This design was run with modified .lib files in place of the original ASAP7 PDK's. Gate delays, capacitances and power were changed (see the excerpt below), so these are not the results of the original ASAP7. The PDK's .lef, .gds and wire RC files are unchanged.

$ cat src/rtl/key_debounce_pkg.sv
// Shared types and sizing helpers for the push-button debounce array.
package key_debounce_pkg;

  typedef enum logic [1:0] {
    ST_RELEASED     = 2'd0,
    ST_PRESS_WAIT   = 2'd1,
    ST_HELD         = 2'd2,
    ST_RELEASE_WAIT = 2'd3
  } key_state_e;

  // Bits needed to hold 0..max_val; never narrower than one bit.
  function automatic int unsigned cnt_width(input longint unsigned max_val);
    int unsigned w;
    w = $clog2(max_val + 64'd1);
    return (w == 0) ? 1 : w;
  endfunction

endpackage

$ cat src/rtl/key_debounce_ch.sv
// One push-button channel: 2-flop synchroniser, debounce FSM, long-press and
// auto-repeat timing with deferral of events that fall due mid-release-check.
module key_debounce_ch
  import key_debounce_pkg::*;
#(
  parameter bit          ACTIVE_LOW      = 1'b1,
  parameter int unsigned DEBOUNCE_CYCLES = 250000,
  parameter int unsigned LONG_CYCLES     = 50000000,
  parameter int unsigned REPEAT_CYCLES   = 10000000
) (
  input  logic i_clk,
  input  logic i_reset,
  input  logic i_key_raw,
  output logic o_key_level,
  output logic o_press,
  output logic o_release,
  output logic o_long_press,
  output logic o_repeat
);

  localparam int unsigned DB_W     = cnt_width(DEBOUNCE_CYCLES);
  localparam int unsigned HOLD_W   = cnt_width(LONG_CYCLES);
  localparam int unsigned REP_W    = cnt_width(REPEAT_CYCLES);
  // Worst-case backlog: everything falling due during one release check.
  localparam int unsigned PEND_MAX = (REPEAT_CYCLES == 0) ? 1
                                   : (DEBOUNCE_CYCLES / REPEAT_CYCLES) + 2;
  localparam int unsigned PEND_W   = cnt_width(PEND_MAX);

  localparam logic [DB_W-1:0]   DB_TARGET   = DB_W'(DEBOUNCE_CYCLES);
  localparam logic [HOLD_W-1:0] HOLD_TARGET = HOLD_W'(LONG_CYCLES);
  localparam logic [REP_W-1:0]  REP_TARGET  = REP_W'(REPEAT_CYCLES);
  localparam logic [PEND_W-1:0] PEND_TOP    = PEND_W'(PEND_MAX);

  logic [1:0]        r_sync;
  key_state_e        r_state;
  logic [DB_W-1:0]   r_db_cnt;
  logic [HOLD_W-1:0] r_hold_cnt;
  logic [REP_W-1:0]  r_rep_cnt;
  logic [PEND_W-1:0] r_pend;
  logic              r_long_sent;
  logic              r_level;
  logic              r_press;
  logic              r_release;
  logic              r_long;
  logic              r_repeat;

  logic              w_pressed;
  key_state_e        w_state_nxt;
  logic [DB_W-1:0]   w_db_nxt;
  logic [DB_W-1:0]   w_db_inc;
  logic [HOLD_W-1:0] w_hold_nxt;
  logic [HOLD_W-1:0] w_hold_inc;
  logic [REP_W-1:0]  w_rep_nxt;
  logic [REP_W-1:0]  w_rep_inc;
  logic [PEND_W-1:0] w_pend_nxt;
  logic              w_long_sent_nxt;
  logic              w_level_nxt;
  logic              w_press_nxt;
  logic              w_release_nxt;
  logic              w_long_nxt;
  logic              w_repeat_nxt;
  logic              w_timing;
  logic              w_due;
  logic              w_emit;

  always_ff @(posedge i_clk) begin
    if (i_reset) begin
      r_sync <= {2{ACTIVE_LOW}};
    end else begin
      r_sync <= {r_sync[0], i_key_raw};
    end
  end

  assign w_pressed  = r_sync[1] ^ ACTIVE_LOW;
  assign w_db_inc   = r_db_cnt + DB_W'(1);
  assign w_hold_inc = r_hold_cnt + HOLD_W'(1);
  assign w_rep_inc  = r_rep_cnt + REP_W'(1);

  always_comb begin
    w_state_nxt     = r_state;
    w_db_nxt        = r_db_cnt;
    w_hold_nxt      = r_hold_cnt;
    w_rep_nxt       = r_rep_cnt;
    w_pend_nxt      = r_pend;
    w_long_sent_nxt = r_long_sent;
    w_level_nxt     = r_level;
    w_press_nxt     = 1'b0;
    w_release_nxt   = 1'b0;
    w_long_nxt      = 1'b0;
    w_repeat_nxt    = 1'b0;
    w_timing        = 1'b0;
    w_due           = 1'b0;
    w_emit          = 1'b0;

    case (r_state)
      ST_RELEASED: begin
        if (w_pressed) begin
          w_state_nxt = ST_PRESS_WAIT;
          w_db_nxt    = '0;
        end
      end
      ST_PRESS_WAIT: begin
        if (!w_pressed) begin
          w_state_nxt = ST_RELEASED;
          w_db_nxt    = '0;
        end else if (w_db_inc == DB_TARGET) begin
          w_state_nxt     = ST_HELD;
          w_db_nxt        = '0;
          w_level_nxt     = 1'b1;
          w_press_nxt     = 1'b1;
          w_hold_nxt      = '0;
          w_rep_nxt       = '0;
          w_pend_nxt      = '0;
          w_long_sent_nxt = 1'b0;
        end else begin
          w_db_nxt = w_db_inc;
        end
      end
      ST_HELD: begin
        w_timing = 1'b1;
        if (!w_pressed) begin
          w_state_nxt = ST_RELEASE_WAIT;
          w_db_nxt    = '0;
        end
      end
      ST_RELEASE_WAIT: begin
        if (w_pressed) begin
          w_state_nxt = ST_HELD;
          w_db_nxt    = '0;
          w_timing    = 1'b1;
        end else if (w_db_inc == DB_TARGET) begin
          w_state_nxt   = ST_RELEASED;
          w_db_nxt      = '0;
          w_level_nxt   = 1'b0;
          w_release_nxt = 1'b1;
          w_pend_nxt    = '0;
        end else begin
          w_db_nxt = w_db_inc;
          w_timing = 1'b1;
        end
      end
      default: begin
        w_state_nxt = ST_RELEASED;
        w_db_nxt    = '0;
      end
    endcase

    // Hold time keeps running through release checks; due events queue in
    // r_pend and drain one per cycle once the channel is back in HELD.
    if (w_timing) begin
      if (r_hold_cnt != HOLD_TARGET) begin
        w_hold_nxt = w_hold_inc;
        w_due      = (w_hold_inc == HOLD_TARGET);
      end else if (REPEAT_CYCLES != 0) begin
        if (w_rep_inc == REP_TARGET) begin
          w_rep_nxt = '0;
          w_due     = 1'b1;
        end else begin
          w_rep_nxt = w_rep_inc;
        end
      end

      w_emit = (w_state_nxt == ST_HELD) && (w_due || (r_pend != '0));

      if (w_due && !w_emit) begin
        if (r_pend != PEND_TOP) begin
          w_pend_nxt = r_pend + PEND_W'(1);
        end
      end else if (!w_due && w_emit) begin
        w_pend_nxt = r_pend - PEND_W'(1);
      end

      if (w_emit) begin
        if (r_long_sent) begin
          w_repeat_nxt = 1'b1;
        end else begin
          w_long_nxt      = 1'b1;
          w_long_sent_nxt = 1'b1;
        end
      end
    end
  end

  always_ff @(posedge i_clk) begin
    if (i_reset) begin
      r_state     <= ST_RELEASED;
      r_db_cnt    <= '0;
      r_hold_cnt  <= '0;
      r_rep_cnt   <= '0;
      r_pend      <= '0;
      r_long_sent <= 1'b0;
      r_level     <= 1'b0;
      r_press     <= 1'b0;
      r_release   <= 1'b0;
      r_long      <= 1'b0;
      r_repeat    <= 1'b0;
    end else begin
      r_state     <= w_state_nxt;
      r_db_cnt    <= w_db_nxt;
      r_hold_cnt  <= w_hold_nxt;
      r_rep_cnt   <= w_rep_nxt;
      r_pend      <= w_pend_nxt;
      r_long_sent <= w_long_sent_nxt;
      r_level     <= w_level_nxt;
      r_press     <= w_press_nxt;
      r_release   <= w_release_nxt;
      r_long      <= w_long_nxt;
      r_repeat    <= w_repeat_nxt;
    end
  end

  assign o_key_level  = r_level;
  assign o_press      = r_press;
  assign o_release    = r_release;
  assign o_long_press = r_long;
  assign o_repeat     = r_repeat;

endmodule

$ cat src/rtl/key_debounce_array.sv
// Array of independent debounced push-button channels sharing one clock.
module key_debounce_array
  import key_debounce_pkg::*;
#(
  parameter int unsigned NUM_KEYS        = 4,
  parameter bit          ACTIVE_LOW      = 1'b1,
  parameter int unsigned DEBOUNCE_CYCLES = 250000,
  parameter int unsigned LONG_CYCLES     = 50000000,
  parameter int unsigned REPEAT_CYCLES   = 10000000
) (
  input  logic                i_CLOCK_50,
  input  logic                i_reset,
  input  logic [NUM_KEYS-1:0] i_key_raw,
  output logic [NUM_KEYS-1:0] o_key_level,
  output logic [NUM_KEYS-1:0] o_press,
  output logic [NUM_KEYS-1:0] o_release,
  output logic [NUM_KEYS-1:0] o_long_press,
  output logic [NUM_KEYS-1:0] o_repeat
);

  for (genvar g = 0; g < NUM_KEYS; g++) begin : g_ch
    key_debounce_ch #(
      .ACTIVE_LOW      (ACTIVE_LOW),
      .DEBOUNCE_CYCLES (DEBOUNCE_CYCLES),
      .LONG_CYCLES     (LONG_CYCLES),
      .REPEAT_CYCLES   (REPEAT_CYCLES)
    ) u_ch (
      .i_clk        (i_CLOCK_50),
      .i_reset      (i_reset),
      .i_key_raw    (i_key_raw[g]),
      .o_key_level  (o_key_level[g]),
      .o_press      (o_press[g]),
      .o_release    (o_release[g]),
      .o_long_press (o_long_press[g]),
      .o_repeat     (o_repeat[g])
    );
  end

endmodule

$ cat config.mk
export PLATFORM = asap7
export DESIGN_NAME = key_debounce_array
export DESIGN_NICKNAME = d
export VERILOG_FILES = /design/src/rtl/key_debounce_pkg.sv /design/src/rtl/key_debounce_ch.sv /design/src/rtl/key_debounce_array.sv
export SDC_FILE = /design/constraint.sdc
export NUM_CORES = 1
export LEC_CHECK = 0
export ABC_CLOCK_PERIOD_IN_PS = 940
export BUFFER_PORTS_ARGS = -buffer_cell BUFx4_ASAP7_75t_R
export CORE_MARGIN = 0.5
export CORE_UTILIZATION = 58
export CORNER = WC
export DETAILED_ROUTE_END_ITERATION = 8
export PLACE_DENSITY = 0.79
export SYNTH_ARGS = -nofsm -noshare
export SYNTH_HDL_FRONTEND = slang
export SYNTH_SLANG_ARGS = --single-unit
export WC_NLDM_LIB_FILES = /design/modified/asap7sc7p5t_AO_RVT_SS_nldm_211120.lib /design/modified/asap7sc7p5t_INVBUF_RVT_SS_nldm_220122.lib /design/modified/asap7sc7p5t_OA_RVT_SS_nldm_211120.lib /design/modified/asap7sc7p5t_SIMPLE_RVT_SS_nldm_211120.lib /design/modified/asap7sc7p5t_SEQ_RVT_SS_nldm_220123.lib
$ cat constraint.sdc
# times in ps, capacitances in fF
create_clock -name i_CLOCK_50 -period 940 [get_ports i_CLOCK_50]
set_clock_uncertainty 20 [all_clocks]
set_input_delay 47 -clock i_CLOCK_50 [delete_from_list [all_inputs] [get_ports i_CLOCK_50]]
set_output_delay 47 -clock i_CLOCK_50 [all_outputs]
set_load 1 [all_outputs]
$ cat asap7_excerpts/config.mk
# Some lines of asap7/config.mk
# The design's config.mk overrides what is set with ?=.
export DONT_USE_CELLS          = *x1p*_ASAP7* *xp*_ASAP7*
export DONT_USE_CELLS          += SDF* ICG*
export MIN_ROUTING_LAYER       ?= M2
export MIN_CLK_ROUTING_LAYER   ?= M4
export MAX_ROUTING_LAYER       ?= M7
$ cat asap7_excerpts/tech.lef
# Some lines of asap7/lef/asap7_tech_1x_201209.lef
LAYER M1
  TYPE ROUTING ;
  DIRECTION VERTICAL ;
  PITCH 0.036 ;
  WIDTH 0.018 ;
END M1
LAYER M2
  TYPE ROUTING ;
  DIRECTION HORIZONTAL ;
  WIDTH 0.018 ;
  PITCH 0.045 0.036 ;
END M2
LAYER M3
  TYPE ROUTING ;
  DIRECTION VERTICAL ;
  PITCH 0.036 ;
  WIDTH 0.018 ;
END M3
LAYER M4
  TYPE ROUTING ;
  DIRECTION HORIZONTAL ;
  PITCH 0.048 ;
  WIDTH 0.024 ;
END M4
LAYER M5
  TYPE ROUTING ;
  DIRECTION VERTICAL ;
  PITCH 0.048 ;
  WIDTH 0.024 ;
END M5
LAYER M6
  TYPE ROUTING ;
  DIRECTION HORIZONTAL ;
  PITCH 0.064 ;
  WIDTH 0.032 ;
END M6
LAYER M7
  TYPE ROUTING ;
  DIRECTION VERTICAL ;
  PITCH 0.064 ;
  WIDTH 0.032 ;
  TYPE ROUTING ;
  DIRECTION VERTICAL ;
END M7
# Some lines of asap7/lef/asap7sc7p5t_28_R_1x_220121a.lef
SITE asap7sc7p5t
  CLASS CORE ;
  SIZE 0.054 BY 0.270 ;
END asap7sc7p5t
$ cat asap7_excerpts/setRC.tcl
# Some lines of asap7/setRC.tcl
# kohm/um and fF/um, for estimates until the routed wires are extracted.
set_layer_rc -layer M2 -resistance 4.62311E-02 -capacitance 1.84542E-01
set_layer_rc -layer M3 -resistance 3.63251E-02 -capacitance 1.53955E-01
set_layer_rc -layer M4 -resistance 2.03083E-02 -capacitance 1.89434E-01
set_layer_rc -layer M5 -resistance 1.93005E-02 -capacitance 1.71593E-01
set_layer_rc -layer M6 -resistance 1.18619E-02 -capacitance 1.76146E-01
set_layer_rc -layer M7 -resistance 1.25311E-02 -capacitance 1.47030E-01
set_wire_rc -signal -resistance 3.23151E-02 -capacitance 1.73323E-01
set_wire_rc -clock -resistance 5.13971E-02 -capacitance 1.44549E-01
$ cat asap7_excerpts/modified/cells.lib
/* modified .lib (not the original values) */
/* An excerpt, not the whole library; the values are the modified ones that the flow read. Cells:
   for some kinds of gate, the type with the most instances after synthesis of run 1. It also covers
   part of the worst setup path after layout of run 1. Delay tables are given for some arcs of that
   path, cut to the rows and columns near its slews and loads. Of an arc's conditions, only those
   that set its delay on the path are kept. The other tables are samples, cut to their first index
   points. Units and nominal conditions, the same in each file, are given once. Everything else is
   left out. */
/* /design/modified/asap7sc7p5t_AO_RVT_SS_nldm_211120.lib (modified) */
library (asap7sc7p5t_AO_RVT_SS_nldm_211120) {
  delay_model : table_lookup;
  capacitive_load_unit (1,ff);
  leakage_power_unit : "1pW";
  time_unit : "1ps";
  voltage_unit : "1V";
  nom_voltage : 0.63;
  lu_table_template (delay_template_7x7_x1) {
    variable_1 : input_net_transition;
    variable_2 : total_output_net_capacitance;
  }
  cell (AO21x1_ASAP7_75t_R) {
    area : 0.08748;
    leakage_power () {
      value : 1260.5;
    }
    pin (Y) {
      direction : output;
      function : "(A1 * A2) + (B)";
      max_capacitance : 46.08;
    }
    pin (A1) {
      direction : input;
      capacitance : 0.478491;
      rise_capacitance : 0.478491;
      fall_capacitance : 0.471566;
    }
    pin (A2) {
      direction : input;
      capacitance : 0.491274;
      rise_capacitance : 0.491053;
      fall_capacitance : 0.491274;
    }
    pin (B) {
      direction : input;
      capacitance : 0.492101;
      rise_capacitance : 0.488567;
      fall_capacitance : 0.492101;
    }
  }
  cell (AO221x1_ASAP7_75t_R) {
    area : 0.1458;
    pin (Y) {
      direction : output;
      function : "(A1 * A2) + (B1 * B2) + (C)";
      max_capacitance : 46.08;
      timing () {
        related_pin : "B2";
        timing_sense : positive_unate;
        timing_type : combinational;
        when : "(A1 * !A2 * B1 * !C)";
        cell_fall (delay_template_7x7_x1) {
          index_1 ("20, 40, 80");
          index_2 ("0.72, 1.44, 2.88");
          values ( \
            "52.8264, 59.2587, 69.7718", \
            "59.3888, 65.7348, 76.3232", \
            "70.741, 77.2568, 87.8061" \
          );
        }
      }
    }
    pin (A1) {
      direction : input;
      capacitance : 0.406554;
      rise_capacitance : 0.403917;
      fall_capacitance : 0.406554;
    }
    pin (A2) {
      direction : input;
      capacitance : 0.376341;
      rise_capacitance : 0.375496;
      fall_capacitance : 0.376341;
    }
    pin (B1) {
      direction : input;
      capacitance : 0.4498;
      rise_capacitance : 0.449697;
      fall_capacitance : 0.4498;
    }
    pin (B2) {
      direction : input;
      capacitance : 0.419487;
      rise_capacitance : 0.419487;
      fall_capacitance : 0.415682;
    }
    pin (C) {
      direction : input;
      capacitance : 0.416542;
      rise_capacitance : 0.412646;
      fall_capacitance : 0.416542;
    }
  }
}
/* /design/modified/asap7sc7p5t_INVBUF_RVT_SS_nldm_220122.lib (modified) */
library (asap7sc7p5t_INVBUF_RVT_SS_nldm_211120) {
  lu_table_template (delay_template_7x7_x1) {
    variable_1 : input_net_transition;
    variable_2 : total_output_net_capacitance;
  }
  power_lut_template (power_template_7x7_x1) {
    variable_1 : input_transition_time;
    variable_2 : total_output_net_capacitance;
  }
  cell (BUFx2_ASAP7_75t_R) {
    area : 0.0729;
    leakage_power () {
      value : 980.668;
    }
    pin (Y) {
      direction : output;
      function : "A";
      max_capacitance : 92.16;
      timing () {
        related_pin : "A";
        timing_sense : positive_unate;
        timing_type : combinational;
        cell_rise (delay_template_7x7_x1) {
          index_1 ("5, 10");
          index_2 ("1.44, 2.88");
          values ( \
            "30.5089, 37.131", \
            "32.8803, 39.532" \
          );
        }
      }
      internal_power () {
        related_pin : "A";
        rise_power (power_template_7x7_x1) {
          index_1 ("5, 10, 20");
          index_2 ("1.44, 2.88, 5.76");
          values ( \
            "0.18623, 0.194713, 0.201351", \
            "0.183656, 0.191854, 0.198563", \
            "0.177991, 0.184938, 0.192021" \
          );
        }
      }
    }
    pin (A) {
      direction : input;
      capacitance : 0.369745;
      rise_capacitance : 0.369745;
      fall_capacitance : 0.369654;
    }
  }
  cell (INVx1_ASAP7_75t_R) {
    area : 0.04374;
    leakage_power () {
      value : 516.225;
    }
    pin (Y) {
      direction : output;
      function : "!A";
      max_capacitance : 46.08;
      timing () {
        related_pin : "A";
        timing_sense : negative_unate;
        timing_type : combinational;
        cell_rise (delay_template_7x7_x1) {
          index_1 ("5, 10, 20");
          index_2 ("0.72, 1.44");
          values ( \
            "12.122, 17.8404", \
            "14.2807, 20.0386", \
            "18.5562, 24.4351" \
          );
        }
      }
    }
    pin (A) {
      direction : input;
      capacitance : 0.532465;
      rise_capacitance : 0.532465;
      fall_capacitance : 0.531863;
    }
  }
}
/* /design/modified/asap7sc7p5t_OA_RVT_SS_nldm_211120.lib (modified) */
library (asap7sc7p5t_OA_RVT_SS_nldm_211120) {
  lu_table_template (delay_template_7x7_x1) {
    variable_1 : input_net_transition;
    variable_2 : total_output_net_capacitance;
  }
  power_lut_template (power_template_7x7_x1) {
    variable_1 : input_transition_time;
    variable_2 : total_output_net_capacitance;
  }
  cell (OA21x2_ASAP7_75t_R) {
    area : 0.10206;
    leakage_power () {
      value : 1547.32;
    }
    pin (Y) {
      direction : output;
      function : "(A1 * B) + (A2 * B)";
      max_capacitance : 92.16;
      timing () {
        related_pin : "A1";
        timing_sense : positive_unate;
        timing_type : combinational;
        cell_fall (delay_template_7x7_x1) {
          index_1 ("20, 40");
          index_2 ("2.88, 5.76");
          values ( \
            "45.1951, 53.8744", \
            "49.9064, 58.593" \
          );
        }
      }
      internal_power () {
        related_pin : "B";
        when : "(!A1 * A2)";
        rise_power (power_template_7x7_x1) {
          index_1 ("5, 10, 20");
          index_2 ("1.44, 2.88");
          values ( \
            "0.165185, 0.172441", \
            "0.162874, 0.169874", \
            "0.15897, 0.16531" \
          );
        }
      }
    }
    pin (A1) {
      direction : input;
      capacitance : 0.379624;
      rise_capacitance : 0.376165;
      fall_capacitance : 0.379624;
    }
    pin (A2) {
      direction : input;
      capacitance : 0.401764;
      rise_capacitance : 0.401764;
      fall_capacitance : 0.401187;
    }
    pin (B) {
      direction : input;
      capacitance : 0.39339;
      rise_capacitance : 0.39339;
      fall_capacitance : 0.388905;
    }
  }
}
/* /design/modified/asap7sc7p5t_SIMPLE_RVT_SS_nldm_211120.lib (modified) */
library (asap7sc7p5t_SIMPLE_RVT_SS_nldm_211120) {
  lu_table_template (delay_template_7x7_x1) {
    variable_1 : input_net_transition;
    variable_2 : total_output_net_capacitance;
  }
  cell (AND3x1_ASAP7_75t_R) {
    area : 0.08748;
    leakage_power () {
      value : 678.51;
    }
    pin (Y) {
      direction : output;
      function : "(A * B * C)";
      max_capacitance : 46.08;
      timing () {
        related_pin : "A";
        timing_sense : positive_unate;
        timing_type : combinational;
        cell_rise (delay_template_7x7_x1) {
          index_1 ("5, 10");
          index_2 ("0.72, 1.44");
          values ( \
            "43.3664, 51.2554", \
            "45.0034, 52.8458" \
          );
        }
      }
    }
    pin (A) {
      direction : input;
      capacitance : 0.384068;
      rise_capacitance : 0.382932;
      fall_capacitance : 0.384068;
    }
    pin (B) {
      direction : input;
      capacitance : 0.357793;
      rise_capacitance : 0.357793;
      fall_capacitance : 0.351389;
    }
    pin (C) {
      direction : input;
      capacitance : 0.35724;
      rise_capacitance : 0.35724;
      fall_capacitance : 0.349598;
    }
  }
  cell (NAND2x1_ASAP7_75t_R) {
    area : 0.08748;
    leakage_power () {
      value : 611.94;
    }
    pin (Y) {
      direction : output;
      function : "(!A) + (!B)";
      max_capacitance : 46.08;
      timing () {
        related_pin : "A";
        timing_sense : negative_unate;
        timing_type : combinational;
        cell_rise (delay_template_7x7_x1) {
          index_1 ("5, 10, 20");
          index_2 ("0.72, 1.44");
          values ( \
            "19.0212, 25.0526", \
            "21.1105, 27.1937", \
            "25.606, 31.6522" \
          );
        }
      }
    }
    pin (A) {
      direction : input;
      capacitance : 0.786164;
      rise_capacitance : 0.786164;
      fall_capacitance : 0.758557;
    }
    pin (B) {
      direction : input;
      capacitance : 0.785777;
      rise_capacitance : 0.785699;
      fall_capacitance : 0.785777;
    }
  }
  cell (NOR2x1_ASAP7_75t_R) {
    area : 0.08748;
    leakage_power () {
      value : 852.094;
    }
    pin (Y) {
      direction : output;
      function : "(!A * !B)";
      max_capacitance : 46.08;
      timing () {
        related_pin : "A";
        timing_sense : negative_unate;
        timing_type : combinational;
        cell_rise (delay_template_7x7_x1) {
          index_1 ("5, 10");
          index_2 ("0.72, 1.44, 2.88");
          values ( \
            "12.8291, 17.1072, 25.57", \
            "14.3307, 18.6405, 27.1381" \
          );
        }
      }
    }
    pin (A) {
      direction : input;
      capacitance : 0.930803;
      rise_capacitance : 0.903961;
      fall_capacitance : 0.930803;
    }
    pin (B) {
      direction : input;
      capacitance : 0.946097;
      rise_capacitance : 0.946097;
      fall_capacitance : 0.944392;
    }
  }
  cell (OR3x1_ASAP7_75t_R) {
    area : 0.08748;
    leakage_power () {
      value : 793.148;
    }
    pin (Y) {
      direction : output;
      function : "(A) + (B) + (C)";
      max_capacitance : 46.08;
    }
    pin (A) {
      direction : input;
      capacitance : 0.42836;
      rise_capacitance : 0.42836;
      fall_capacitance : 0.427782;
    }
    pin (B) {
      direction : input;
      capacitance : 0.398504;
      rise_capacitance : 0.393361;
      fall_capacitance : 0.398504;
    }
    pin (C) {
      direction : input;
      capacitance : 0.398911;
      rise_capacitance : 0.391942;
      fall_capacitance : 0.398911;
    }
  }
  cell (OR5x1_ASAP7_75t_R) {
    area : 0.11664;
    pin (Y) {
      direction : output;
      function : "(A) + (B) + (C) + (D) + (E)";
      max_capacitance : 46.08;
      timing () {
        related_pin : "E";
        timing_sense : positive_unate;
        timing_type : combinational;
        cell_fall (delay_template_7x7_x1) {
          index_1 ("20, 40, 80");
          index_2 ("0.72, 1.44");
          values ( \
            "97.3017, 106.649", \
            "101.372, 110.714", \
            "108.204, 117.511" \
          );
        }
      }
    }
    pin (A) {
      direction : input;
      capacitance : 0.376785;
      rise_capacitance : 0.376785;
      fall_capacitance : 0.375161;
    }
    pin (B) {
      direction : input;
      capacitance : 0.339096;
      rise_capacitance : 0.334232;
      fall_capacitance : 0.339096;
    }
    pin (C) {
      direction : input;
      capacitance : 0.337891;
      rise_capacitance : 0.331559;
      fall_capacitance : 0.337891;
    }
    pin (D) {
      direction : input;
      capacitance : 0.33889;
      rise_capacitance : 0.331431;
      fall_capacitance : 0.33889;
    }
    pin (E) {
      direction : input;
      capacitance : 0.367903;
      rise_capacitance : 0.359673;
      fall_capacitance : 0.367903;
    }
  }
  cell (XNOR2x2_ASAP7_75t_R) {
    area : 0.16038;
    leakage_power () {
      value : 2951.96;
    }
    pin (Y) {
      direction : output;
      function : "(A * B) + (!A * !B)";
      max_capacitance : 92.16;
      timing () {
        related_pin : "A";
        timing_sense : positive_unate;
        timing_type : combinational;
        when : "B";
        cell_rise (delay_template_7x7_x1) {
          index_1 ("5, 10");
          index_2 ("1.44, 2.88, 5.76");
          values ( \
            "38.9933, 46.1896, 58.6234", \
            "40.6116, 47.8104, 60.2454" \
          );
        }
      }
    }
    pin (A) {
      direction : input;
      capacitance : 0.730775;
      rise_capacitance : 0.730115;
      fall_capacitance : 0.730775;
    }
    pin (B) {
      direction : input;
      capacitance : 0.695621;
      rise_capacitance : 0.695621;
      fall_capacitance : 0.626655;
    }
  }
}
/* /design/modified/asap7sc7p5t_SEQ_RVT_SS_nldm_220123.lib (modified) */
library (asap7sc7p5t_SEQ_RVT_SS_nldm_220123) {
  lu_table_template (delay_template_7x7) {
    variable_1 : input_net_transition;
    variable_2 : total_output_net_capacitance;
  }
  power_lut_template (passive_power_template_7x1) {
    variable_1 : input_transition_time;
  }
  cell (DFFHQNx1_ASAP7_75t_R) {
    area : 0.2916;
    leakage_power () {
      value : 2927.86;
    }
    pin (QN) {
      direction : output;
      function : "IQN";
      max_capacitance : 46.08;
      timing () {
        related_pin : "CLK";
        timing_sense : non_unate;
        timing_type : rising_edge;
        cell_fall (delay_template_7x7) {
          index_1 ("20, 40");
          index_2 ("2.88, 5.76, 11.52");
          values ( \
            "84.2692, 101.035, 128.438", \
            "90.2801, 107.049, 134.501" \
          );
        }
      }
    }
    pin (CLK) {
      direction : input;
      capacitance : 0.401974;
      rise_capacitance : 0.40191;
      fall_capacitance : 0.401974;
      internal_power () {
        when : "(!D * !QN)";
        fall_power (passive_power_template_7x1) {
          index_1 ("5, 10, 20");
          values ( \
            "0.451302, 0.449199, 0.445102" \
          );
        }
      }
    }
    pin (D) {
      direction : input;
      capacitance : 0.472253;
      rise_capacitance : 0.472253;
      fall_capacitance : 0.466791;
    }
    ff (IQN,IQNN) {
      clocked_on : "CLK";
      next_state : "!D";
    }
  }
}
(results with the modified .lib)
**After elaboration in Yosys (flattened, before gate mapping)**

Index checks and enable logic that the tools add are counted.

- Register bits after elaboration: 320
- Bits in latches: 0
- Bits in writable memories: 0
- Memory bits (read-only): 0
- Input bits: 6
- Output and inout port bits: 20
- Word-level logic and storage cells: 412
- Memories kept: 0

- Add/subtract/negate cells: 20
- Multiply operators: 0
- Div/mod/pow operators: 0
- Magnitude comparators: 0
- Equality and inequality tests: 60
- Shift operators: 0
- Mux-type cells: 208
- Bitwise gates (word level): 20
- Reductions and logical operators: 56

Operators with widths:

| kind | number |
|---|---|
| $mux W24 | 24 |
| $mux W26 | 20 |
| $mux W18 | 20 |
| $pmux W18 S4 | 4 |
| $add A26 B1 Y26 const B | 4 |
| $eq A26 B26 Y1 const B | 4 |
| $mux W2 | 52 |
| $ne A26 B26 Y1 const B | 4 |
| $add A24 B1 Y24 const B | 4 |
| $eq A24 B24 Y1 const B | 4 |
| $add A18 B1 Y18 const B | 4 |
| $eq A18 B18 Y1 const B | 4 |
| $mux W1 | 72 |
| $reduce_or A3 Y1 | 12 |
| $ne A2 B1 Y1 const B | 16 |
| $pmux W2 S4 | 4 |
| $eq A2 B2 Y1 const B | 12 |
| $ne A2 B2 Y1 const B | 12 |
| $not A1 Y1 | 20 |
| $reduce_and A5 Y1 | 4 |
| $pmux W1 S2 | 8 |
| $pmux W2 S2 | 4 |
| $reduce_bool A2 Y1 | 8 |
| $logic_and A1 B1 Y1 | 12 |
| other kinds (7) | 32 |

**Depth between registers and ports, before layout**

Gate-level depths: netlist of run 1.

- Depth in word-level cells: 12
- Depth in mapped cells: 15
- Gate-level depth less buffers: 10

**Hierarchy**

From an unflattened synthesis of run 1, not the netlist that was laid out.

- Cell total of the unflattened synthesis: 2592
- Area, all modules: 304.576 um^2

By module, submodules not included:

| module | times used | cells each | area an instance (um^2) |
|---|---|---|---|
| key_debounce_ch (g_ch[0].u_ch ...) | 3 | 640 | 75.145 |
| key_debounce_ch (g_ch[3].u_ch) | 1 | 672 | 79.140 |

**Worst setup path after synthesis of run 1**

OpenSTA, ideal clock, no wires.

- Path kind: register to register
- Start: register g_ch[0].u_ch.r_rep_cnt[7]
- End: register g_ch[0].u_ch.r_pend[1]
- Arrival: 887.5 ps
- Setup slack: 25.1 ps
- Cell stages (with the launch flop): 14
- Path buffers: 3
- Period minus slack after synthesis: 914.9 ps
- Cells stage by stage: DFFHQNx1 BUFx3 OR5x1 OR3x1 OR5x1 BUFx6f OR4x1 NAND3x1 AND5x2 AOI21x1 OR4x1 AO21x1 OA211x2 BUFx6f

- Word-level cells in the longest chain between the ends: 11
- Elaborated cells on any way between the ends: 14

RTL lines:

| item | line | text |
|---|---|---|
| start: declaration | key_debounce_ch.sv:38 | `logic [REP_W-1:0] r_rep_cnt;` |
| start signal: assignment | key_debounce_ch.sv:201 | `r_rep_cnt <= w_rep_nxt;` |
| $add A24 B1 Y24 * | key_debounce_ch.sv:77 | `assign w_rep_inc = r_rep_cnt + REP_W'(1);` |
| $eq A24 B24 Y1 * | key_debounce_ch.sv:155 | `if (w_rep_inc == REP_TARGET) begin` |
| $mux W1 * | key_debounce_ch.sv:155 |  |
| $mux W1 * | key_debounce_ch.sv:151 | `if (r_hold_cnt != HOLD_TARGET) begin` |
| $mux W1 * | key_debounce_ch.sv:150 | `if (w_timing) begin` |
| $logic_or A1 B1 Y1 | key_debounce_ch.sv:163 | `w_emit = (w_state_nxt == ST_HELD) && (w_due \|\| (r_pend != '0));` |
| $logic_and A1 B1 Y1 | key_debounce_ch.sv:163 |  |
| $logic_and A1 B1 Y1 or $logic_not A1 Y1 (tied branches) | key_debounce_ch.sv:169, key_debounce_ch.sv:165 |  |
| $mux W2 or $logic_and A1 B1 Y1 (tied branches) | key_debounce_ch.sv:169, key_debounce_ch.sv:165 |  |
| $mux W2 * | key_debounce_ch.sv:165 | `if (w_due && !w_emit) begin` |
| $mux W2 * | key_debounce_ch.sv:150 |  |
| end signal: assignment | key_debounce_ch.sv:202 | `r_pend <= w_pend_nxt;` |
| end: declaration | key_debounce_ch.sv:39 | `logic [PEND_W-1:0] r_pend;` |

Every way passes the cells marked *; elsewhere a longest branch is shown, timed or not. The select of a mux whose other input is x is not followed.
A chain may end at the register's enable or synchronous reset.

**Final worst setup path of run 1**

- Start: register g_ch[0].u_ch.r_rep_cnt[10]
- End: register g_ch[0].u_ch.r_pend[0]

The elaborated chain is that of the path after synthesis.

**The excerpt's cells in the synthesized netlist of run 1**

Instances and area:

| cell | number | area of all instances (um^2) |
|---|---|---|
| DFFHQNx1 | 320 | 93.312 |
| BUFx2 | 285 | 20.776 |
| INVx1 | 275 | 12.028 |
| OR3x1 | 221 | 19.333 |
| OA21x2 | 193 | 19.698 |
| AO21x1 | 186 | 16.271 |
| NOR2x1 | 186 | 16.271 |
| NAND2x1 | 144 | 12.597 |
| AND3x1 | 96 | 8.398 |
| OR5x1 | 65 | 7.582 |
| XNOR2x2 | 39 | 6.255 |
| AO221x1 | 9 | 1.312 |
| other types (24) | 662 | 74.839 |
| total | 2681 | 308.673 |

**Worst setup path after layout of run 1, arc by arc**

With extracted wires. A load is pins plus wire; the timer also models wire resistance, so a delay can differ from the table's value at that load.

- Path kind: register to register
- Clock arrival at the launching flip-flop: 161.1 ps

Arcs:

| cell | timing arc | edges | wire delay to the input (ps) | input transition (ps) | load capacitance (fF) | arc delay (ps) | arrival at the output (ps) |
|---|---|---|---|---|---|---|---|
| DFFHQNx1 | CLK->QN | rise->fall | 0.0 | 24.3 | 3.04 | 86.3 | 247.4 |
| OR5x1 | D->Y | fall->fall | 0.3 | 50.1 | 2.43 | 121.3 | 369.0 |
| OR3x1 | B->Y | fall->fall | 0.4 | 59.8 | 3.90 | 97.5 | 467.0 |
| OR5x1 | D->Y | fall->fall | 0.4 | 69.4 | 3.07 | 131.2 | 598.5 |
| AO221x1 | B2->Y | fall->fall | 0.1 | 68.5 | 0.65 | 66.8 | 665.5 |
| OR5x1 | E->Y | fall->fall | 0.1 | 22.1 | 0.71 | 97.6 | 763.1 |
| OR4x1 | D->Y | fall->fall | 0.1 | 33.5 | 0.75 | 82.0 | 845.2 |
| OA21x2 | A1->Y | fall->fall | 0.1 | 29.5 | 2.93 | 47.4 | 892.7 |
| OR3x1 | B->Y | fall->fall | 0.3 | 25.7 | 1.34 | 68.0 | 961.1 |
| OA211x2 | B->Y | fall->fall | 0.0 | 33.1 | 0.62 | 58.6 | 1019.7 |
| AO21x1 | B->Y | fall->fall | 0.1 | 20.1 | 0.68 | 40.2 | 1060.0 |

- Arrival: 1060.0 ps
- Required time: 1073.5 ps
- Setup slack: 13.4 ps

(results with the modified .lib)
==> results of run 1 <==
synthesized netlist by cell type (2+ instances only):
cell type    n
AND2x2      72
AND3x1      96
AND4x1      43
AND5x1      25
AO21x1     186
AO221x1      9
AO31x2       3
AO32x1      12
AOI211x1     9
AOI21x1    116
AOI22x1      2
BUFx2      285
BUFx3        4
BUFx6f       3
DFFHQNx1   320
INVx1      275
NAND2x1    144
NAND3x1      6
NOR2x1     186
NOR3x1      28
OA211x2     28
OA21x2     193
OA22x2       3
OA31x2       4
OA33x2       2
OAI21x1     69
OAI22x1     22
OR2x2       77
OR3x1      221
OR4x1      119
OR5x1       65
XNOR2x2     39
XOR2x2      12
tightest hold or removal path: stages:
cell and delay [ps]:
BUFx2 23, BUFx4 38, BUFx2 31, OR2x2 43
per-layer routing:
metal  track usage, %  up-vias  part of all wire (%)
M4               1.36       66                   8.0
M7                  0        -                     0
M1                  -     8856                     -
M3               24.7     1215                    52
M5               1.31        2                   1.4
M6                  0        0                 0.035
M2               27.8    12300                    39
power groups by stage:
stage          clock (W)  combinational [W]  sequential, W
2_1_floorplan          0          0.0000175       0.000330
3_3_place_gp           0          0.0000183       0.000331
3_5_place_dp           0          0.0000185       0.000331
4_1_cts         0.000346          0.0000196       0.000320
5_1_grt         0.000357          0.0000204       0.000319
6_report        0.000343          0.0000195       0.000320
logic make-up (layout without fill, tap and decap cells):
kind of cell              Yosys count  after routing  synth area share, %
and+or+nand+nor                  1084           1084                 33.2
AOI/OAI and AO/OA                 659            659                 23.0
buffers and inverters             567            403                 10.9
DFF                               320            320                 30.2
xor gates and xnor gates           51             51                 2.65
area by class of cell:
class	instances	area [sq um]	share of cell area [%]
repair buffers	85	10.4	3.31
well taps	170	4.96	1.58
flip-flops and latches	320	93.3	29.8
multi-input cells	1794	182	58.1
clock inverters	5	0.423	0.135
clock buffers	38	9.89	3.16
inverters	275	12.1	3.86
sequential cells by signal, indices dropped and copies added (netlist names), 8 cells and up:
name and flops:
g_ch.u_ch.r_db_cnt 72, g_ch.u_ch.r_pend 8, g_ch.u_ch.r_state 8, g_ch.u_ch.r_rep_cnt 96, g_ch.u_ch.r_hold_cnt 104, g_ch.u_ch.r_sync 8
final timing paths:
path	end	startpoint	depth (start not counted)
hold / removal	g_ch[1].u_ch.r_sync[0]$_SDFF_PP1_	i_key_raw[1]	4
setup / recovery	g_ch[0].u_ch.r_pend[0]$_SDFF_PP0_	g_ch[0].u_ch.r_rep_cnt[10]$_SDFF_PP0_	10
setup reg to reg	g_ch[0].u_ch.r_pend[0]$_SDFF_PP0_	g_ch[0].u_ch.r_rep_cnt[10]$_SDFF_PP0_	10
hold reg to reg	g_ch[2].u_ch.r_sync[1]$_SDFF_PP1_	g_ch[2].u_ch.r_sync[0]$_SDFF_PP1_	1
per-stage QoR:
step           setup TNS [ps]  util, %  total power [W]  instance area [sq um]  hold slack [ps]
6_report                    0     59.3         0.000683                    313             10.5
5_1_grt                 -12.7     59.3         0.000696                    313             3.11
4_1_cts                     0     59.1         0.000685                    312             5.45
3_5_place_dp                0     56.9         0.000349                    301             45.5
3_3_place_gp                0     56.9         0.000349                    301             44.1
2_1_floorplan               0        -         0.000348                    309             42.9
what timing repair did:
action                                 CTS  global route
cloned                                   0             0
endpoints found under the hold margin   62             0
hold buffers                            15             0
setup endpoints to repair                4            38
setup buffers                            0             5
pin swaps                                0             5
==> flow_summary_export.csv, run 1 <==
group,metric,value,unit
critical_path,r2r_slack,13,ps
clock_tree,cts_made_buffers,24,
critical_path,required,1073,ps
logic_synthesis,yosys_warnings,1,
critical_path,path_cells,"OR5x1 -> OR3x1 -> OR5x1 -> AO221x1 -> OR5x1 -> OR4x1 -> OA21x2 -> OR3x1 -> OA211x2 -> AO21x1",
drt,wire_per_inst,2.11,um
logic_synthesis,synth_area,309,sq um
cells_and_area,diodes,0,
clock_tree,clock_sinks,320,
floorplan,die_h,24.1,um
grt,grt_use_total,11.5,%
drt,num_vias,22400,
drt,dr.pass1.iters,4,
critical_path,worstPathMaxFanout,6,
critical_path,cp_common_cell,"OR5x1",
grt,overflow,0,
clock_tree,clockRootBuffer,"BUFx8",
logic_synthesis,synth_ff_type,"DFFHQNx1",
timing,fin_crit,927,ps
critical_path,critPathMaxStageDelay,131,ps
pwr,vdd_drop_max,1180,uV
critical_path,cp_data_arrival_time,1060,ps
place,gp_congestion,0.570,
drt,routed-wl-m4,455,um
run_status,status,"finished, final reports clean",
critical_path,end_kind,"flop",
critical_path,crit_buf_inv,0,
clock_tree,clk_path_buf_depth,3,
critical_path,slowest_stage,"OR5x1",
floorplan,dieArea,579,sq um
floorplan,die_x,24.1,um
drt,postRouteAntennaNets,0,
drt,wirelength,5680,um
pwr,swShare,17.2,%
pwr,p_int,0.000562,W
critical_path,start_kind,"flop",
timing,drv_slew,0,
place,dpl_worst_slack,6.22,ps
floorplan,pin_count,26,
timing,final_hold_viol_count,0,
place,placedCellCount,2624,
logic_synthesis,avgSynthCellArea,0.115,sq um
grt,grt_pass1_wl,9380,um
flow_run,maxCapViolCount,0,
logic_synthesis,ys_top_cells_by_area,"DFFHQNx1 (30%), BUFx2 (6.7%), OA21x2 (6.4%), OR3x1 (6.3%), AO21x1 (5.3%)",
cells_and_area,drive_above_1_share,22.5,%
grt,grt_start_max_net_pins,66,
logic_synthesis,synth_cell_types,36,
timing,fin_ws,13.4,ps
timing,tightest_slew,253,ps
pwr,power_density,2180,mW/mm^2
timing,finalSetupViolCount,0,
pwr,clkPwrFrac,50.3,%
floorplan,core,528,sq um
logic_synthesis,synth-seq-cells,320,
cells_and_area,areaGrowthSynthToFinish,1.36,%
logic_synthesis,synth_nets,2687,
logic_synthesis,synth.yosys.seq_area_share,30.2,%
floorplan,initial_utilization,58.5,%
timing,period_share,98.6,%
clock_tree,insertion_delay,164,ps
clock_tree,clk_pin_slew,25,ps
place,port_buffers,25,
cells_and_area,finalNetCount,2506,
pwr,p_leak,2990,nW
cells_and_area,layout_common_cells,"DFFHQNx1 (320), INVx1 (274), OR3x1 (221)",
pwr,p_comb_share,2.9,%
critical_path,timing_worst_setup_path_type,"reg -> reg",
cells_and_area,layout_commonest_cell,"DFFHQNx1",
timing,slew_headroom,20.8,%
pwr,switchingPower,0.000118,W
critical_path,critical-path-top-delay-family,"simple AND/OR/NAND/NOR gates",
clock_tree,ctsHtreeMaxLevel,1,
place,dp.final_hpwl,3830,um
drt,m2_length,2200,um
logic_synthesis,netlist_instances,2681,
floorplan,std_cell_rows,85,
logic_synthesis,async_flop_share,0,%
timing,fmax,1080,MHz
logic_synthesis,yosys.area.top_type,"DFFHQNx1",
cells_and_area,final_cells,2687,
drt,route.m3.wl,2940,um
pwr,p_seq_share,46.8,%
drt,drt_iter0_drc,726,
cells_and_area,fillers,2602,
drt,drc_errors,0,
clock_tree,cts_tree,"done",
hold_path,holdCritPathClass,"in -> reg",
drt,via_per_inst,8.35,
grt,grt_pass1_vias,20600,
logic_synthesis,synth_top_area_share,30.2,%
Note: power is estimated with default switching activity, not from simulation.
==> run 2, diff against run 1 <==
--- a/config.mk
+++ b/config.mk
@@ -14,5 +14,7 @@
 export PLACE_DENSITY = 0.79
 export SYNTH_ARGS = -nofsm -noshare
 export SYNTH_HDL_FRONTEND = slang
+export SYNTH_HIERARCHICAL = 1
+export SYNTH_MINIMUM_KEEP_SIZE = 0
 export SYNTH_SLANG_ARGS = --single-unit
 export WC_NLDM_LIB_FILES = /design/modified/asap7sc7p5t_AO_RVT_SS_nldm_211120.lib /design/modified/asap7sc7p5t_INVBUF_RVT_SS_nldm_220122.lib /design/modified/asap7sc7p5t_OA_RVT_SS_nldm_211120.lib /design/modified/asap7sc7p5t_SIMPLE_RVT_SS_nldm_211120.lib /design/modified/asap7sc7p5t_SEQ_RVT_SS_nldm_220123.lib
(results with the modified .lib)
==> flow_summary_export.csv, run 2 <==
group,metric,value,unit
run_status,status,"finished, final reports clean",
cells_and_area,fillers,2621,
logic_synthesis,synth_compound_area_share,23.8,%
logic_synthesis,async_flop_share,0,%
grt,overflow,0,
logic_synthesis,synth_comb_area_leader,"simple AND/OR/NAND/NOR gates",
critical_path,slowest_stage,"OR5x2",
critical_path,timing_worst_setup_path_type,"reg -> reg",
cells_and_area,finalNetCount,2442,
logic_synthesis,synth_simple_gate_area_share,32.3,%
critical_path,critPathMaxStageDelay,164,ps
floorplan,core,518,sq um
cells_and_area,largest_register_ff_count,104,
cells_and_area,diodes,0,
drt,via_per_inst,8.24,
timing,final_hold_viol_count,0,
place,port_buffers,25,
clock_tree,cts_made_buffers,24,
clock_tree,clk_path_buf_depth,3,
critical_path,critPathLaunch,"g_ch[0].u_ch/r_rep_cnt[2]$_SDFF_PP0_",
grt,grt_pass1_vias,19800,
logic_synthesis,netlist_instances,2592,
cells_and_area,layout_common_cells,"DFFHQNx1 (320), INVx1 (276), OR3x1 (254)",
floorplan,pin_count,26,
logic_synthesis,synth.yosys.seq_area_share,30.6,%
floorplan,die_x,23.9,um
logic_synthesis,ys_top_cells_by_area,"DFFHQNx1 (31%), OR3x1 (7.3%), AO21x1 (5.4%), OA21x2 (5.4%), AOI21x1 (5.3%)",
logic_synthesis,synth_top_area_share,30.6,%
critical_path,r2r.worst_path.cells,9,
logic_synthesis,synthAdderAreaFrac,0.129,%
logic_synthesis,synth-xor-area-share,2.01,%
flow_run,maxCapViolCount,0,
cells_and_area,layout_commonest_cell,"DFFHQNx1",
critical_path,cp_common_cell,"OR5x1",
grt,grt_use_total,11.0,%
pwr,power_density,2160,mW/mm^2
drt,postRouteAntennaNets,0,
pwr,vdd_drop_max,1500,uV
timing,tightest_slew,203,ps
place,gp_congestion,0.566,
hold_path,hold_start,"i_reset",
critical_path,r2r_slack,26,ps
drt,drt_iter0_drc,500,
drt,dr.pass1.iters,6,
grt,grt_start_max_net_pins,47,
drt,num_vias,21600,
critical_path,path_cells,"OR5x1 -> OR5x2 -> OR3x1 -> AO22x1 -> OR5x1 -> AND3x4 -> INVx3 -> OR4x1 -> AOI21x1",
timing,finalSetupViolCount,0,
clock_tree,cts_tree,"done",
critical_path,worstPathMaxFanout,22,
critical_path,start_kind,"flop",
place,dp.final_hpwl,3590,um
grt,grt_pass1_wl,8800,um
cells_and_area,top_register,"g_ch.u_ch/r_hold_cnt",
logic_synthesis,avgSynthCellArea,0.118,sq um
timing,slew_headroom,36.7,%
hold_path,whs_endpoint,"g_ch[0].u_ch/r_rep_cnt[0]$_SDFF_PP0_",
cells_and_area,design_area,307,sq um
cells_and_area,drive_above_1_share,21.8,%
cells_and_area,multi_input_comb_area,178,sq um
drt,wirelength,5280,um
critical_path,cp_data_arrival_time,1036,ps
timing,drv_slew,0,
logic_synthesis,synth-seq-cells,320,
logic_synthesis,synth_cell_types,47,
floorplan,std_cell_rows,84,
drt,wire_per_inst,2.01,um
hold_path,min_delay_path_depth,5,
pwr,p_leak,2930,nW
clock_tree,insertion_delay,164,ps
logic_synthesis,synth_nets,2598,
timing,fin_crit,914,ps
timing,fmax,1090,MHz
timing,grt_setup_unrepaired,"no",
place,placed_area,296,sq um
cells_and_area,ff_latch_area,93.3,sq um
clock_tree,clock_sinks,320,
timing,tns,0,ps
timing,period_share,97.2,%
hold_path,holdCritPathClass,"in -> reg",
clock_tree,clk_pin_slew,28,ps
logic_synthesis,synth_common_cells,"DFFHQNx1 (320), INVx1 (280), OR3x1 (254)",
critical_path,reg2reg_from,"g_ch[0].u_ch/r_rep_cnt[2]$_SDFF_PP0_",
critical_path,r2r-end,"g_ch[0].u_ch/r_rep_cnt[9]$_SDFF_PP0_",
logic_synthesis,yosys_warnings,36,
logic_synthesis,yosys.area.top_type,"DFFHQNx1",
logic_synthesis,synth_area,305,sq um
drt,drc_errors,0,
logic_synthesis,synth_ff_type,"DFFHQNx1",
clock_tree,ctsHtreeMaxLevel,1,
floorplan,dieArea,572,sq um
critical_path,required,1062,ps
logic_synthesis,synth_most_common_cell,"DFFHQNx1",
cells_and_area,areaGrowthSynthToFinish,0.943,%
clock_tree,clockRootBuffer,"BUFx8",
floorplan,die_h,23.9,um
floorplan,initial_utilization,58.8,%
critical_path,end_kind,"flop",
cells_and_area,utilization,59.3,%
cells_and_area,biggestRegsByFlops,"g_ch.u_ch/r_hold_cnt x104, g_ch.u_ch/r_rep_cnt x96, g_ch.u_ch/r_db_cnt x72",
timing,fin_hold_ws,12.7,ps
==> run 2: cell count changes in the layout (fill, tap and decap cells not counted), moves of 9 or more <==
cell | previous run | this run
AND4x1 | 43 | 56
OR2x2 | 77 | 66
AO33x2 | 0 | 12
NOR2x1 | 186 | 155
OA21x2 | 193 | 160
NAND2x1 | 144 | 125
XNOR2x2 | 39 | 27
OR3x1 | 221 | 254
OA211x2 | 28 | 14
AND3x1 | 95 | 70
OR5x1 | 65 | 39
INVx2 | 2 | 11
AOI21x1 | 116 | 138
BUFx6f | 50 | 36
==> run 2: cell families (layout without fill, tap and decap cells) <==
logic type,after synthesis,in the layout
buffers and inverters,539,401
AOI/OAI and AO/OA,658,658
and+or+nand+nor,1034,1034
xor gates and xnor gates,38,38
DFF,320,320
adders and majority gates,3,3
==> run 2: how the worst max path moves through the flow <==
stage / cells after the start / slack (ps) / endpoint
global placement: 9 / 9 / g_ch[2].u_ch/r_rep_cnt[6]$_SDFF_PP0_
detailed placement: 9 / -0.9 / g_ch[2].u_ch/r_rep_cnt[18]$_SDFF_PP0_
floorplan: 14 / 78 / g_ch[0].u_ch/r_pend[1]$_SDFF_PP0_
finish: 9 / 26 / g_ch[0].u_ch/r_rep_cnt[9]$_SDFF_PP0_
CTS: 9 / 0.4 / g_ch[1].u_ch/r_rep_cnt[6]$_SDFF_PP0_
global route: 9 / 5 / g_ch[0].u_ch/r_rep_cnt[9]$_SDFF_PP0_
==> run 2: worst max-delay path, delay by kind of cell, from the launching register on <==
kind	cells	cell delay [ps]
simple gates	6	631
flops	1	92
compound gates	2	82
buf+inv	1	59
==> run 2: routing by layer <==
layer | track usage [%] | routed length [um] | vias to the layer above
M6 | 0 | 0 | 0
M7 | 0 | 0 | -
M1 | - | - | 8679
M2 | 26.4 | 2090 | 11800
M4 | 1.33 | 384 | 74
M5 | 1.24 | 79 | 0
M3 | 23.9 | 2730 | 1009
==> run 2: cell type report <==
cell class | instances | share of cell area, %
clock inverter | 13 | 0.384
multi-input combinational | 1733 | 57.8
timing repair buffer | 74 | 2.88
clock buffer | 31 | 2.92
inverter | 283 | 4.07
sequential | 320 | 30.4
tap | 168 | 1.59
==> run 2: per-stage QoR <==
stage               instances  setup WS (ps)  total power [W]
CTS                      2622          0.419         0.000668
global route             2622           5.46         0.000679
floorplan                2592           77.8         0.000344
detailed placement       2563         -0.867         0.000345
finish                   2622           26.4         0.000665
global placement         2563           8.85         0.000345
==> run 2: report_power, final <==
| group | leakage, nW | switching (W) | total, W | internal [W] |
|---|---|---|---|---|
| Sequential | 750 | 0.000000723 | 0.000319 | 0.000318 |
| Clock | 112 | 0.000109 | 0.000330 | 0.000221 |
| Combinational | 2070 | 0.00000874 | 0.0000156 | 0.00000484 |
| Total | 2930 | 0.000119 | 0.000665 | 0.000543 |
==> run 2: timing repair <==
action | in CTS | in global routing
setup buffers | 0 | 0
hold endpoints to repair | 83 | 0
setup endpoints to repair | 8 | 39
hold buffers | 15 | 0
